File: config.mk
export PLATFORM = asap7
export DESIGN_NAME = m2_scheduler
export DESIGN_NICKNAME = d
export VERILOG_FILES = /design/src/rtl/m2_scheduler.sv
export SDC_FILE = /design/constraint.sdc
export NUM_CORES = 1
export LEC_CHECK = 0
export BUFFER_PORTS_ARGS = -buffer_cell BUFx2_ASAP7_75t_R
export CAP_MARGIN = 20
export CELL_PAD_IN_SITES_DETAIL_PLACEMENT = 2
export CELL_PAD_IN_SITES_GLOBAL_PLACEMENT = 2
export CORE_ASPECT_RATIO = 2
export CORE_MARGIN = 1.2
export CORE_UTILIZATION = 28
export CORNER = WC
export CTS_BUF_LIST = BUFx8_ASAP7_75t_R
export DETAILED_ROUTE_END_ITERATION = 7
export PLACE_DENSITY = 0.94
export SLEW_MARGIN = 10
export SYNTH_ARGS = -nofsm -noshare
export SYNTH_HDL_FRONTEND = slang
export SYNTH_SLANG_ARGS = --single-unit
File: constraint.sdc
# times in ps, capacitances in fF
create_clock -name CLOCK_50_I -period 1300 [get_ports CLOCK_50_I]
set_clock_uncertainty 5 [all_clocks]
set_input_delay 130 -clock CLOCK_50_I [delete_from_list [all_inputs] [get_ports CLOCK_50_I]]
set_output_delay 130 -clock CLOCK_50_I [all_outputs]
set_load 2 [all_outputs]
File: src/rtl/m2_scheduler.sv
// Milestone-2 block sequencer: walks every 8x8 block through fetch S', compute T,
// compute S and write S, overlapping CS(k)+FS(k+1) and CT(k+1)+WS(k), and owns the SRAM port.
module m2_scheduler #(
    parameter int NUM_BLOCKS = 2400,
    parameter int BLK_W      = 12
) (
    input  logic             CLOCK_50_I,
    input  logic             Reset,
    input  logic             M2_start,
    output logic             M2_done,
    output logic             FS_start,
    output logic             CT_start,
    output logic             CS_start,
    output logic             WS_start,
    input  logic             FS_done,
    input  logic             CT_done,
    input  logic             CS_done,
    input  logic             WS_done,
    input  logic [17:0]      FS_SRAM_address,
    input  logic [17:0]      WS_SRAM_address,
    input  logic [15:0]      WS_SRAM_write_data,
    input  logic             WS_SRAM_we_n,
    output logic [17:0]      SRAM_address,
    output logic [15:0]      SRAM_write_data,
    output logic             SRAM_we_n,
    output logic [BLK_W-1:0] block_count,
    output logic             busy
);

    typedef enum logic [2:0] {
        IDLE, LI_FS, LI_CT, CC_A, CC_B, LO_CS, LO_WS, DONE
    } state_t;

    localparam logic [BLK_W-1:0] LAST_BLK = BLK_W'(NUM_BLOCKS - 1);

    // pending/done/start vectors are ordered {FS, CT, CS, WS}
    localparam logic [3:0] P_FS   = 4'b1000;
    localparam logic [3:0] P_CT   = 4'b0100;
    localparam logic [3:0] P_CS   = 4'b0010;
    localparam logic [3:0] P_WS   = 4'b0001;

    state_t           state;
    logic [3:0]       pend;
    logic [3:0]       pend_eff;
    logic [3:0]       done_vec;
    logic [3:0]       start_vec;
    logic             phase_clear;
    logic [BLK_W-1:0] next_blk;

    // A done level seen while the matching start is still high is left over from the previous job.
    always_comb begin
        done_vec    = {FS_done, CT_done, CS_done, WS_done};
        start_vec   = {FS_start, CT_start, CS_start, WS_start};
        pend_eff    = pend & ~(done_vec & ~start_vec);
        phase_clear = (pend_eff == 4'b0000);
        next_blk    = block_count + BLK_W'(1);
    end

    always_ff @(posedge CLOCK_50_I) begin
        if (Reset) begin
            state       <= IDLE;
            block_count <= '0;
            pend        <= 4'b0000;
            FS_start    <= 1'b0;
            CT_start    <= 1'b0;
            CS_start    <= 1'b0;
            WS_start    <= 1'b0;
            M2_done     <= 1'b0;
        end else begin
            FS_start <= 1'b0;
            CT_start <= 1'b0;
            CS_start <= 1'b0;
            WS_start <= 1'b0;
            M2_done  <= 1'b0;
            pend     <= pend_eff;
            case (state)
                IDLE: if (M2_start) begin
                    state    <= LI_FS;
                    FS_start <= 1'b1;
                    pend     <= P_FS;
                end
                LI_FS: if (phase_clear) begin
                    state       <= LI_CT;
                    CT_start    <= 1'b1;
                    pend        <= P_CT;
                    block_count <= '0;
                end
                LI_CT: if (phase_clear) begin
                    CS_start <= 1'b1;
                    if (NUM_BLOCKS > 1) begin
                        state    <= CC_A;
                        FS_start <= 1'b1;
                        pend     <= P_CS | P_FS;
                    end else begin
                        state <= LO_CS;
                        pend  <= P_CS;
                    end
                end
                CC_A: if (phase_clear) begin
                    state    <= CC_B;
                    CT_start <= 1'b1;
                    WS_start <= 1'b1;
                    pend     <= P_CT | P_WS;
                end
                CC_B: if (phase_clear) begin
                    block_count <= next_blk;
                    CS_start    <= 1'b1;
                    if (next_blk == LAST_BLK) begin
                        state <= LO_CS;
                        pend  <= P_CS;
                    end else begin
                        state    <= CC_A;
                        FS_start <= 1'b1;
                        pend     <= P_CS | P_FS;
                    end
                end
                LO_CS: if (phase_clear) begin
                    state    <= LO_WS;
                    WS_start <= 1'b1;
                    pend     <= P_WS;
                end
                LO_WS: if (phase_clear) begin
                    state   <= DONE;
                    M2_done <= 1'b1;
                end
                DONE: begin
                    state       <= IDLE;
                    block_count <= '0;
                end
                default: state <= IDLE;
            endcase
        end
    end

    assign busy = (state != IDLE);

    // FS phases only read; the WS write strobe reaches the SRAM only during WS phases.
    always_comb begin
        SRAM_address    = 18'h0;
        SRAM_write_data = 16'h0;
        SRAM_we_n       = 1'b1;
        case (state)
            LI_FS, CC_A: SRAM_address = FS_SRAM_address;
            CC_B, LO_WS: begin
                SRAM_address    = WS_SRAM_address;
                SRAM_write_data = WS_SRAM_write_data;
                SRAM_we_n       = WS_SRAM_we_n;
            end
            default: ;
        endcase
    end

endmodule

Word level (Yosys, flattened, before mapping)
Index checks and enable logic that the tools add are counted.
- register bits: 24
- input bits: 60
- output and inout bits: 53
- word-level logic and storage cells: 74
- $add $sub $neg: 1
- equality and inequality tests: 15
- multiplexer cells: 28
- bitwise gates (word level): 8
- reduce and logical (&&, ||, !) cells: 14
- operators with widths (cell ; count):
    12-bit one-hot mux with 3 select lines ; 1
    18-bit one-hot mux with 2 select lines ; 1
    4-bit two-way mux ; 7
    12-bit two-way mux ; 2
    3-bit two-way mux ; 8
    3-bit one-hot mux with 8 select lines ; 1
    4-bit one-hot mux with 6 select lines ; 1
    16-bit two-way mux ; 1
    2-bit OR reduction ; 8
    2-bit inequality test (second input constant) ; 7
    12-bit by 1-bit adder with 12-bit output (second input constant) ; 1
    12-bit equality test (second input constant) ; 1
    3-bit equality test (second input constant) ; 4
    4-bit AND ; 2
    4-bit inverter ; 2
    7-bit AND reduction ; 1
    3-bit by 2-bit equality test with 1-bit output (second input constant) ; 2
    3-bit nonzero test ; 2
    1-bit two-way mux ; 5
    4-bit zero test ; 1
    1-bit inverter ; 4
    3-bit by 1-bit equality test with 1-bit output (second input constant) ; 1
    3-bit zero test ; 1
    1-bit one-hot mux with 3 select lines ; 1
    3-bit AND reduction ; 1

Depth between registers and ports, before layout
Gate-level depths: netlist (run 1).
- word-level depth: 7
- gate-level depth with buffers: 7

Least setup slack after synthesis (run 1)
Ideal clock, no wire load.
- path type: reg-to-reg
- start: reg block_count[2]
- end: reg block_count[11]
- arrival: 431.8 ps
- data required time: 1266.2 ps
- setup slack: 834.4 ps
- stages on the path, launching flop included: 7
- buffers on the path: 1
- clock period less this slack: 465.6 ps
- cell sequence: DFFHQNx1 -> OR5x1 -> BUFx3 -> OR5x1 -> OR3x1 -> NOR3x1 -> OA31x2
- longest elaborated chain between the ends: 3
- ends and longest elaborated chain (element ; RTL line ; text):
    start, declared ; 26 ; output logic [BLK_W-1:0] block_count,
    start signal, assigned ; 106 ; block_count <= next_blk;
    12-bit by 1-bit adder with 12-bit output ; 56 ; next_blk = block_count + BLK_W'(1);
    12-bit two-way mux ; 105 ; CC_B: if (phase_clear) begin
    12-bit one-hot mux with 3 select lines ; 76 ; case (state)
Every way passes these cells. The select of a mux whose other input is x is not followed.
A chain may end at the register's enable or synchronous reset.

Worst setup path in the final report (run 1)
- start: reg state[2]
- end: out SRAM_address[10]
- longest elaborated chain between the ends: 3
- ends and longest elaborated chain (element ; RTL line ; text):
    start, declared ; 42 ; state_t state;
    start signal, assigned ; 61 ; state <= IDLE;
    start signal, assigned ; 78 ; state <= LI_FS;
    start signal, assigned ; 83 ; state <= LI_CT;
    3-bit equality test, or another cell as far along ; 142 ; case (state)
    2-bit OR reduction, on equally long branches ; n/a ;
    18-bit one-hot mux with 2 select lines (*) ; 142 ;
    end, declared ; 23 ; output logic [17:0] SRAM_address,
Mark *: on every way between the ends. The rest lies on a longest branch, timed or not.

==> results.json, run 1 <==
{
  "status": "complete, no violations",
  "postCtsSetupBuffers": 0,
  "cts_root_buf": "BUFx8",
  "die_area_um2": 142,
  "core.rowCount": 48,
  "synth_top_cell_area_share_pct": 28.3,
  "grt_pass1_wl_mm": 1.33,
  "crit_type": "reg -> out",
  "worst_pin_slew_ps": 198,
  "max-slew-margin-rel_pct": 38.0,
  "synth_compound_area_share_pct": 31.5,
  "multi_input_area_um2": 15.5,
  "syn_to_final_growth_pct": 42.5,
  "r2r_start": "state[2]",
  "yosysUniqueCellTypes": 26,
  "remaining_drc_errors": 0,
  "synthAdderAreaFrac_pct": 0,
  "max_freq_ghz": 1.57,
  "cts_tree": "done",
  "first_pass_iters": 3,
  "worstRegToRegCells": 5,
  "drtIter0Drc": 38,
  "yosys_warnings": 1,
  "die_w_um": 9.05,
  "portBuffers": 112,
  "synth_cells": 216,
  "crit_arrival_ps": 503,
  "synthArstFlopShare_pct": 0,
  "finalMaxSlewViolations": 0,
  "synth_seq_cells": 24,
  "crit_buf_inv": 2,
  "ys_seq_area_share_pct": 28.3,
  "synthTopCellsByCount": "26 x INVx1, 25 x AND3x1, 24 x DFFHQNx1",
  "dp_hpwl_um": 765,
  "wl_m4_um": 80,
  "slowest_delay_ps": 140,
  "place_area_um2": 34.7,
  "place_congestion": 0.562,
  "diodes": 0,
  "synth_top_cell_by_area": "DFFHQNx1",
  "cts_resized": 0,
  "fin_nets": 379,
  "fill_cells": 620,
  "synth-main-ff-cell": "DFFHQNx1",
  "synth_comb_area_leader": "compound AO/OA/AOI/OAI gates",
  "fin_area_um2": 35.3,
  "gr-total-overflow": 0,
  "drive_gt1_share_pct": 46.5,
  "worst-path-max-fanout": 19,
  "synth_xor_area_share_pct": 1.30,
  "drt-m2-wl_um": 273,
  "ant_nets": 0,
  "die-height_um": 15.7,
  "cts_buffers": 3,
  "clock-sinks": 24,
  "power.leakage_nw": 472,
  "final-seq-area_um2": 7.00,
  "power.density_mw_per_mm2": 1370,
  "syn_nets": 276,
  "hp-start": "Reset",
  "clock_latency_ps": 66,
  "io_pins": 113,
  "finalSetupTns_ps": 0,
  "cts.clk_slew.worst_paths_ps": 27,
  "post-route-period-util_pct": 49.0,
  "coreArea_um2": 85.4,
  "wl_m3_um": 490,
  "setup_violations": 0,
  "yosysMostFrequentCell": "INVx1",
  "hp-class": "in -> reg",
  "synth.area.top_cells": "DFFHQNx1 28%, AO22x1 10%, AND3x1 8.8%, AO21x1 7.8%, AOI21x1 5.7%",
  "drt-total-wl_um": 898,
  "synthesis.area_um2": 24.7,
  "end_kind": "output pin",
  "slowest_stage": "DFFHQNx1",
  "synthSimpleGateAreaFrac_pct": 29.9,
  "cp-startpoint": "state[2]",
  "critPathRequiredTime_ps": 1165,
  "reg2reg_to": "block_count[7]",
  "vias": 2469,
  "grt_max_degree": 31,
  "rsz0062_at_grt": "false",
  "initial_core_util_pct": 29.0,
  "max-vdd-ir-drop_mv": 0.408,
  "critPathLaunchType": "flip-flop",
  "hold_viol": 0,
  "total_power_mw": 0.0483,
  "htree_levels": 1,
  "drt-vias-per-instance": 5.96,
  "first_global_vias": 2536,
  "period_needed_ps": 638,
  "cts_hold_buf": 0,
  "track_usage_pct": 7.51,
  "avgSynthCellArea_um2": 0.115,
  "r2r_slack_ps": 745,
  "whs_endpoint": "block_count[4]",
  "wire_per_inst_um": 2.17,
  "hold_depth": 2,
  "crit_path_cell_trace": "INVx1, AND2x2, AO22x1, BUFx2",
  "maxCapViolations": 0,
  "cts_max_path_buffers": 2,
  "crit_family": "buffers and inverters"
}
-- metal layers --
layer  vias to the layer above  part of all wire, %  global-route usage [%]
M7                           -                    0                       0
M6                           0                    0                       0
M5                           0                  6.0                    3.06
M4                          52                  8.9                    2.53
M3                         148                   55                    18.2
M2                        1295                   30                    12.0
M1                         974                    -                       -
-- metrics by stage --
step	worst slack, ps	cells	hold slack (ps)	utilization (%)
finish	662	414	99.6	41.3
global route	643	414	100	41.3
detailed placement	736	410	113	40.6
CTS	664	414	100	41.3
global placement	751	410	111	40.6
floorplan	834	216	99.6	-
-- how the worst max path moves through the flow --
stage,endpoint,depth (start not counted)
after detailed placement,SRAM_address[10],4
final,SRAM_address[10],4
after CTS,SRAM_address[3],4
after floorplan,block_count[11],6
after global routing,SRAM_address[3],4
after global placement,SRAM_address[4],4
-- state kept, by name, indices dropped and copies added, names as in the netlist --
register and cells:
FS_start 1, pend 4, CS_start 1, block_count 12, CT_start 1, M2_done 1, WS_start 1, state 3
-- kinds of logic (layout without fill, tap and decap cells) --
group | Yosys count | after routing
buf+inv | 41 | 143
simple gates | 80 | 80
xor+xnor | 2 | 2
flops | 24 | 24
compound gates | 69 | 69
-- layout by cell type (no fill, tap or decap), types with 3 or more instances in the layout --
cell and n:
AOI21x1 12, INVx1 26, OAI21x1 5, BUFx2 113
DFFHQNx1 24, AO21x1 22, AND2x2 15, BUFx8 3
OR5x1 4, OR3x1 10, AO22x1 19, OR2x2 5
NOR2x1 7, OA211x2 3, OA21x2 4, AND3x1 25
NAND2x1 3, AND4x1 3, OR4x1 5
-- cell type report --
| class | count | area share, % |
|---|---|---|
| Multi-Input combinational cell | 151 | 43.9 |
| Timing Repair Buffer | 113 | 23.4 |
| Sequential cell | 24 | 19.8 |
| Tap cell | 96 | 7.94 |
| Inverter | 26 | 3.22 |
| Clock buffer | 3 | 1.49 |
| Clock inverter | 1 | 0.207 |
-- report_power, final --
part           switching, mW  total, mW  internal [mW]
clock network        0.00599     0.0124        0.00643
logic                0.00823     0.0165        0.00790
registers           0.000847     0.0194         0.0185
total                 0.0151     0.0483         0.0328
Note: power is estimated with default switching activity, not from simulation.
==> run 2: changes to the inputs <==
Settings changed: CORE_UTILIZATION 28 to 23, PLACE_DENSITY 0.94 to 0.83.
Clock period 1300 ps to 510 ps, I/O delays scaled along.
==> results.json, run 2 (synthesis gave the netlist of run 1 again) <==
{
  "period_needed_ps": 448,
  "setup_violations": 0,
  "reg2reg_to": "block_count[11]",
  "critPathRequiredTime_ps": 454,
  "rsz0062_at_grt": "false",
  "whs_endpoint": "block_count[1]",
  "max_freq_ghz": 2.23,
  "fin_area_um2": 36.2,
  "slowest_stage": "DFFHQNx1",
  "critPathLaunchType": "flip-flop",
  "m2_usage_pct": 10.3,
  "worst-path-max-fanout": 18,
  "finalSetupTns_ps": 0,
  "diodes": 0,
  "io_pins": 113,
  "cts_hold_buf": 0,
  "syn_to_final_growth_pct": 46.4,
  "r2r_slack_ps": 72,
  "initial_core_util_pct": 23.7,
  "crit_type": "reg -> out",
  "regMostFlops": "block_count",
  "grt-busiest-layer": "M3",
  "grt_max_degree": 19,
  "die_w_um": 9.73,
  "wire_per_inst_um": 2.07,
  "power.density_mw_per_mm2": 3370,
  "use_m3_pct": 15.4,
  "htree_levels": 1,
  "slowest_delay_ps": 94,
  "drt-vias-per-instance": 5.76,
  "drive_gt1_share_pct": 48.0,
  "grt_pass1_wl_mm": 1.38,
  "status": "complete, no violations",
  "r2r_start": "block_count[3]",
  "cts_root_buf": "BUFx8",
  "fill_cells": 704,
  "core.rowCount": 53,
  "crit_family": "buffers and inverters",
  "first_global_vias": 2660,
  "fin_ws_ps": 62.1,
  "cts.clk_slew.worst_paths_ps": 26,
  "coreArea_um2": 104,
  "cts_resized": 0,
  "clock_latency_ps": 65,
  "crit_path_cell_trace": "BUFx2, AND2x2, AO22x1, BUFx2",
  "end_kind": "output pin",
  "ant_nets": 0,
  "largestRegisters": "block_count x12, pend x4, state x3",
  "post-route-period-util_pct": 87.8,
  "layout_common_cells": "122 x BUFx2, 26 x INVx1, 25 x AND3x1",
  "fin_nets": 388,
  "finalMaxSlewViolations": 0,
  "portBuffers": 112,
  "cp-startpoint": "state[0]",
  "place_ws_ps": 69.6,
  "dp_hpwl_um": 773,
  "maxCapViolations": 0,
  "clock-sinks": 24,
  "crit_arrival_ps": 392,
  "gr-total-overflow": 0,
  "postCtsSetupBuffers": 0,
  "cp_common_cell": "BUFx2",
  "cts_max_path_buffers": 2,
  "drtIter0Drc": 23,
  "crit_buf_inv": 2,
  "remaining_drc_errors": 0,
  "grt_use_m4_pct": 2.03,
  "vias": 2493,
  "die-height_um": 17.1,
  "drt-total-wl_um": 896,
  "max-vdd-ir-drop_mv": 1.12,
  "first_pass_iters": 2,
  "hp-start": "Reset",
  "hold_depth": 2,
  "max-slew-margin-rel_pct": 65.4,
  "worstRegToRegCells": 5,
  "power.leakage_nw": 485,
  "hp-class": "in -> reg",
  "die_area_um2": 166,
  "place_congestion": 0.555,
  "largest_reg_flops": 12,
  "worst_pin_slew_ps": 111,
  "hold_viol": 0,
  "track_usage_pct": 6.50,
  "cts_buffers": 3,
  "cts_tree": "done",
  "place_area_um2": 35.6,
  "layout_commonest_cell": "BUFx2"
}
run 2: cell types whose count changed in the layout (fill, tap and decap cells not counted):
cell,change
BUFx2,+9
run 2: metal layers:
metal	routed length [um]	vias up
M1	-	992
M2	270	1275
M3	486	149
M4	62	75
M5	77	2
M6	0	0
M7	0	-
run 2: layout make-up:
type / instances / area (um2) / share of cell area [%]
multi-input combinational: 151 / 15.5 / 42.8
timing repair buffer: 122 / 8.89 / 24.6
sequential: 24 / 7.00 / 19.3
tap: 106 / 3.09 / 8.53
inverter: 26 / 1.14 / 3.14
clock buffer: 3 / 0.525 / 1.45
clock inverter: 1 / 0.0729 / 0.201
run 2: power by group:
part	internal, mW	leakage, nW	switching [mW]
clock	0.0164	11.0	0.0144
combinational	0.0206	413	0.0217
sequential	0.0471	61.5	0.00153
total	0.0840	485	0.0377
run 2: worst max path at each step:
stage | slack [ps] | end | cells past startpoint
after global placement | 75 | block_count[11] | 5
after floorplan | 44 | block_count[11] | 6
after CTS | 60 | SRAM_address[9] | 4
final | 62 | SRAM_address[9] | 4
after detailed placement | 70 | block_count[11] | 5
after global routing | 51 | SRAM_address[9] | 4
run 2: metrics by stage:
stage / util, % / total power, mW / hold WS, ps / instances
2_1_floorplan: - / 0.0786 / 83.1 / 216
3_3_place_gp: 34.1 / 0.0924 / 90.8 / 429
3_5_place_dp: 34.1 / 0.0934 / 91.2 / 429
4_1_cts: 34.7 / 0.124 / 17.5 / 433
5_1_grt: 34.7 / 0.127 / 20.8 / 433
6_report: 34.7 / 0.122 / 19.3 / 433
==> run 3: changes to the inputs <==
Settings changed: ABC_AREA set to 1, CORE_UTILIZATION 23 to 25, PLACE_DENSITY 0.83 to 0.85.
==> results.json, run 3 <==
{
  "hold_depth": 2,
  "synth.area.top_cells": "DFFHQNx1 25%, AO22x1 8.5%, AND3x1 7.6%, NOR2x1 7.6%, AO21x1 4.7%",
  "hold_viol": 0,
  "synthesis.area_um2": 27.7,
  "slowest_delay_ps": 126,
  "first_global_vias": 2642,
  "setup_violations": 0,
  "synth_top_cell_by_area": "DFFHQNx1",
  "layout_common_cells": "114 x BUFx2, 24 x DFFHQNx1, 24 x AND3x1",
  "first_pass_iters": 2,
  "htree_levels": 1,
  "fill_cells": 703,
  "whs_endpoint": "pend[1]",
  "power.leakage_nw": 508,
  "clock-sinks": 24,
  "die_w_um": 9.85,
  "synth_comb_area_leader": "simple AND/OR/NAND/NOR gates",
  "fin_nets": 400,
  "yosys_warnings": 1,
  "end_kind": "output pin",
  "cts_tree": "done",
  "crit_path_cell_trace": "INVx1, NOR2x2, AO22x1, BUFx2",
  "r2r_start": "state[0]",
  "regMostFlops": "block_count",
  "r2r_slack_ps": 81,
  "dp_hpwl_um": 779,
  "status": "complete, no violations",
  "drt-total-wl_um": 887,
  "drive_gt1_share_pct": 49.9,
  "syn_nets": 293,
  "core.rowCount": 54,
  "hp-class": "in -> reg",
  "reg2reg_to": "state[2]",
  "slowest_stage": "DFFHQNx1",
  "die-height_um": 17.3,
  "maxCapViolations": 0,
  "max_freq_ghz": 2.10,
  "vias": 2439,
  "drt-vias-per-instance": 5.46,
  "power.density_mw_per_mm2": 5090,
  "fin_ws_ps": 33.7,
  "drtIter0Drc": 40,
  "cts_buffers": 3,
  "layout_commonest_cell": "BUFx2",
  "cts.clk_slew.worst_paths_ps": 28,
  "yosysUniqueCellTypes": 30,
  "io_pins": 113,
  "crit_type": "reg -> out",
  "cts_root_buf": "BUFx8",
  "initial_core_util_pct": 25.7,
  "critPathRequiredTime_ps": 454,
  "synth_cells": 233,
  "synth_xor_area_share_pct": 2.94,
  "finalSetupTns_ps": 0,
  "die_area_um2": 170,
  "rsz0062_at_grt": "false",
  "synth-main-ff-cell": "DFFHQNx1",
  "worst_pin_slew_ps": 172,
  "grt_pass1_wl_mm": 1.37,
  "place_congestion": 0.557,
  "finalMaxSlewViolations": 0,
  "synthSimpleGateAreaFrac_pct": 38.2,
  "ys_seq_area_share_pct": 25.2,
  "grt_max_degree": 25,
  "portBuffers": 112,
  "diodes": 0,
  "wire_per_inst_um": 1.98,
  "critPathLaunchType": "flip-flop",
  "post-route-period-util_pct": 93.4,
  "remaining_drc_errors": 0,
  "period_needed_ps": 476,
  "hp-start": "Reset",
  "synthAdderAreaFrac_pct": 0,
  "synth_top_cell_area_share_pct": 25.2,
  "syn_to_final_growth_pct": 38.9,
  "gr-total-overflow": 0,
  "worst-path-max-fanout": 18,
  "coreArea_um2": 108,
  "stdcell_count": 447,
  "track_usage_pct": 6.34,
  "worstRegToRegCells": 7,
  "max-slew-margin-rel_pct": 46.1,
  "post-place-cells": 443,
  "max-vdd-ir-drop_mv": 1.27,
  "cts_max_path_buffers": 2,
  "synth_seq_cells": 24,
  "postCtsSetupBuffers": 0,
  "clock_latency_ps": 66,
  "largest_reg_flops": 12,
  "largestRegisters": "block_count x12, pend x4, state x3",
  "synth_compound_area_share_pct": 23.0,
  "place_ws_ps": 79.1,
  "crit_arrival_ps": 420,
  "avgSynthCellArea_um2": 0.119,
  "total_power_mw": 0.196,
  "ant_nets": 0,
  "synthTopCellsByCount": "24 x AND3x1, 24 x DFFHQNx1, 24 x NOR2x1",
  "synthArstFlopShare_pct": 0
}
[run 3: cell types whose count changed after synthesis, sizes merged, moves of 3 or more]
cell	before	now
OR2	5	0
NOR3	1	4
AND4	3	0
OR3	10	5
INV	26	32
NOR2	7	28
NAND3	0	4
AO21	22	16
OR5	4	0
BUF	15	12
OR4	5	0
OA211	3	0
NAND2	3	19
[run 3: worst max-delay path by stage]
stage                        start                to  slack, ps  cells after the start
global placement    block_count[0]           pend[3]         88                      8
global route              state[0]   SRAM_address[0]         10                      4
finish                    state[0]  SRAM_address[10]         34                      4
floorplan           block_count[0]           pend[3]        118                      8
CTS                       state[0]  SRAM_address[10]          6                      4
detailed placement        state[0]          state[2]         79                      7
[run 3: layer usage]
| metal | global-route usage, % | routed length [um] |
|---|---|---|
| M2 | 9.96 | 258 |
| M3 | 14.5 | 481 |
| M4 | 1.34 | 40 |
| M5 | 4.78 | 108 |
| M6 | 0 | 0 |
| M7 | 0 | 0 |
[run 3: kinds of logic (layout without fill, tap and decap cells)]
logic type / Yosys count / in the layout
compound gates: 57 / 57
xor+xnor: 5 / 5
buf+inv: 44 / 150
flops: 24 / 24
simple gates: 103 / 103
[run 3: where the power goes]
part	internal [mW]	switching, mW	leakage (nW)
clock	0.0164	0.0147	11.0
sequential	0.0542	0.00671	61.8
combinational	0.0449	0.0587	435
total	0.115	0.0802	508
[run 3: per-stage QoR]
stage,util (%),hold slack [ps],cell area (um2)
floorplan,-,70.6,27.7
global placement,35.1,84.4,37.9
detailed placement,35.1,85.4,37.9
CTS,35.7,10.9,38.5
global route,35.7,12.5,38.5
finish,35.7,9.47,38.5
[run 3: layout make-up]
type	instances	area [um2]	area share [%]
clock buffer	3	0.525	1.36
inverter	32	1.65	4.28
clock inverter	1	0.0729	0.189
timing repair buffer	114	8.31	21.6
tap	108	3.15	8.17
multi-input combinational	165	17.8	46.3
sequential	24	7.00	18.2
[run 3: critical path: cells and delay by family, from the launching register on]
kind                   cells  cell delay, ps
and+or+nand+nor            1              60
AOI/OAI and AO/OA          1              53
buffers and inverters      2             113
DFF                        1             126
[run 3: what timing repair did]
action | in CTS | in global routing
resized for setup | 0 | 1
hold buffers | 0 | 0
endpoints found under the setup margin | 0 | 18
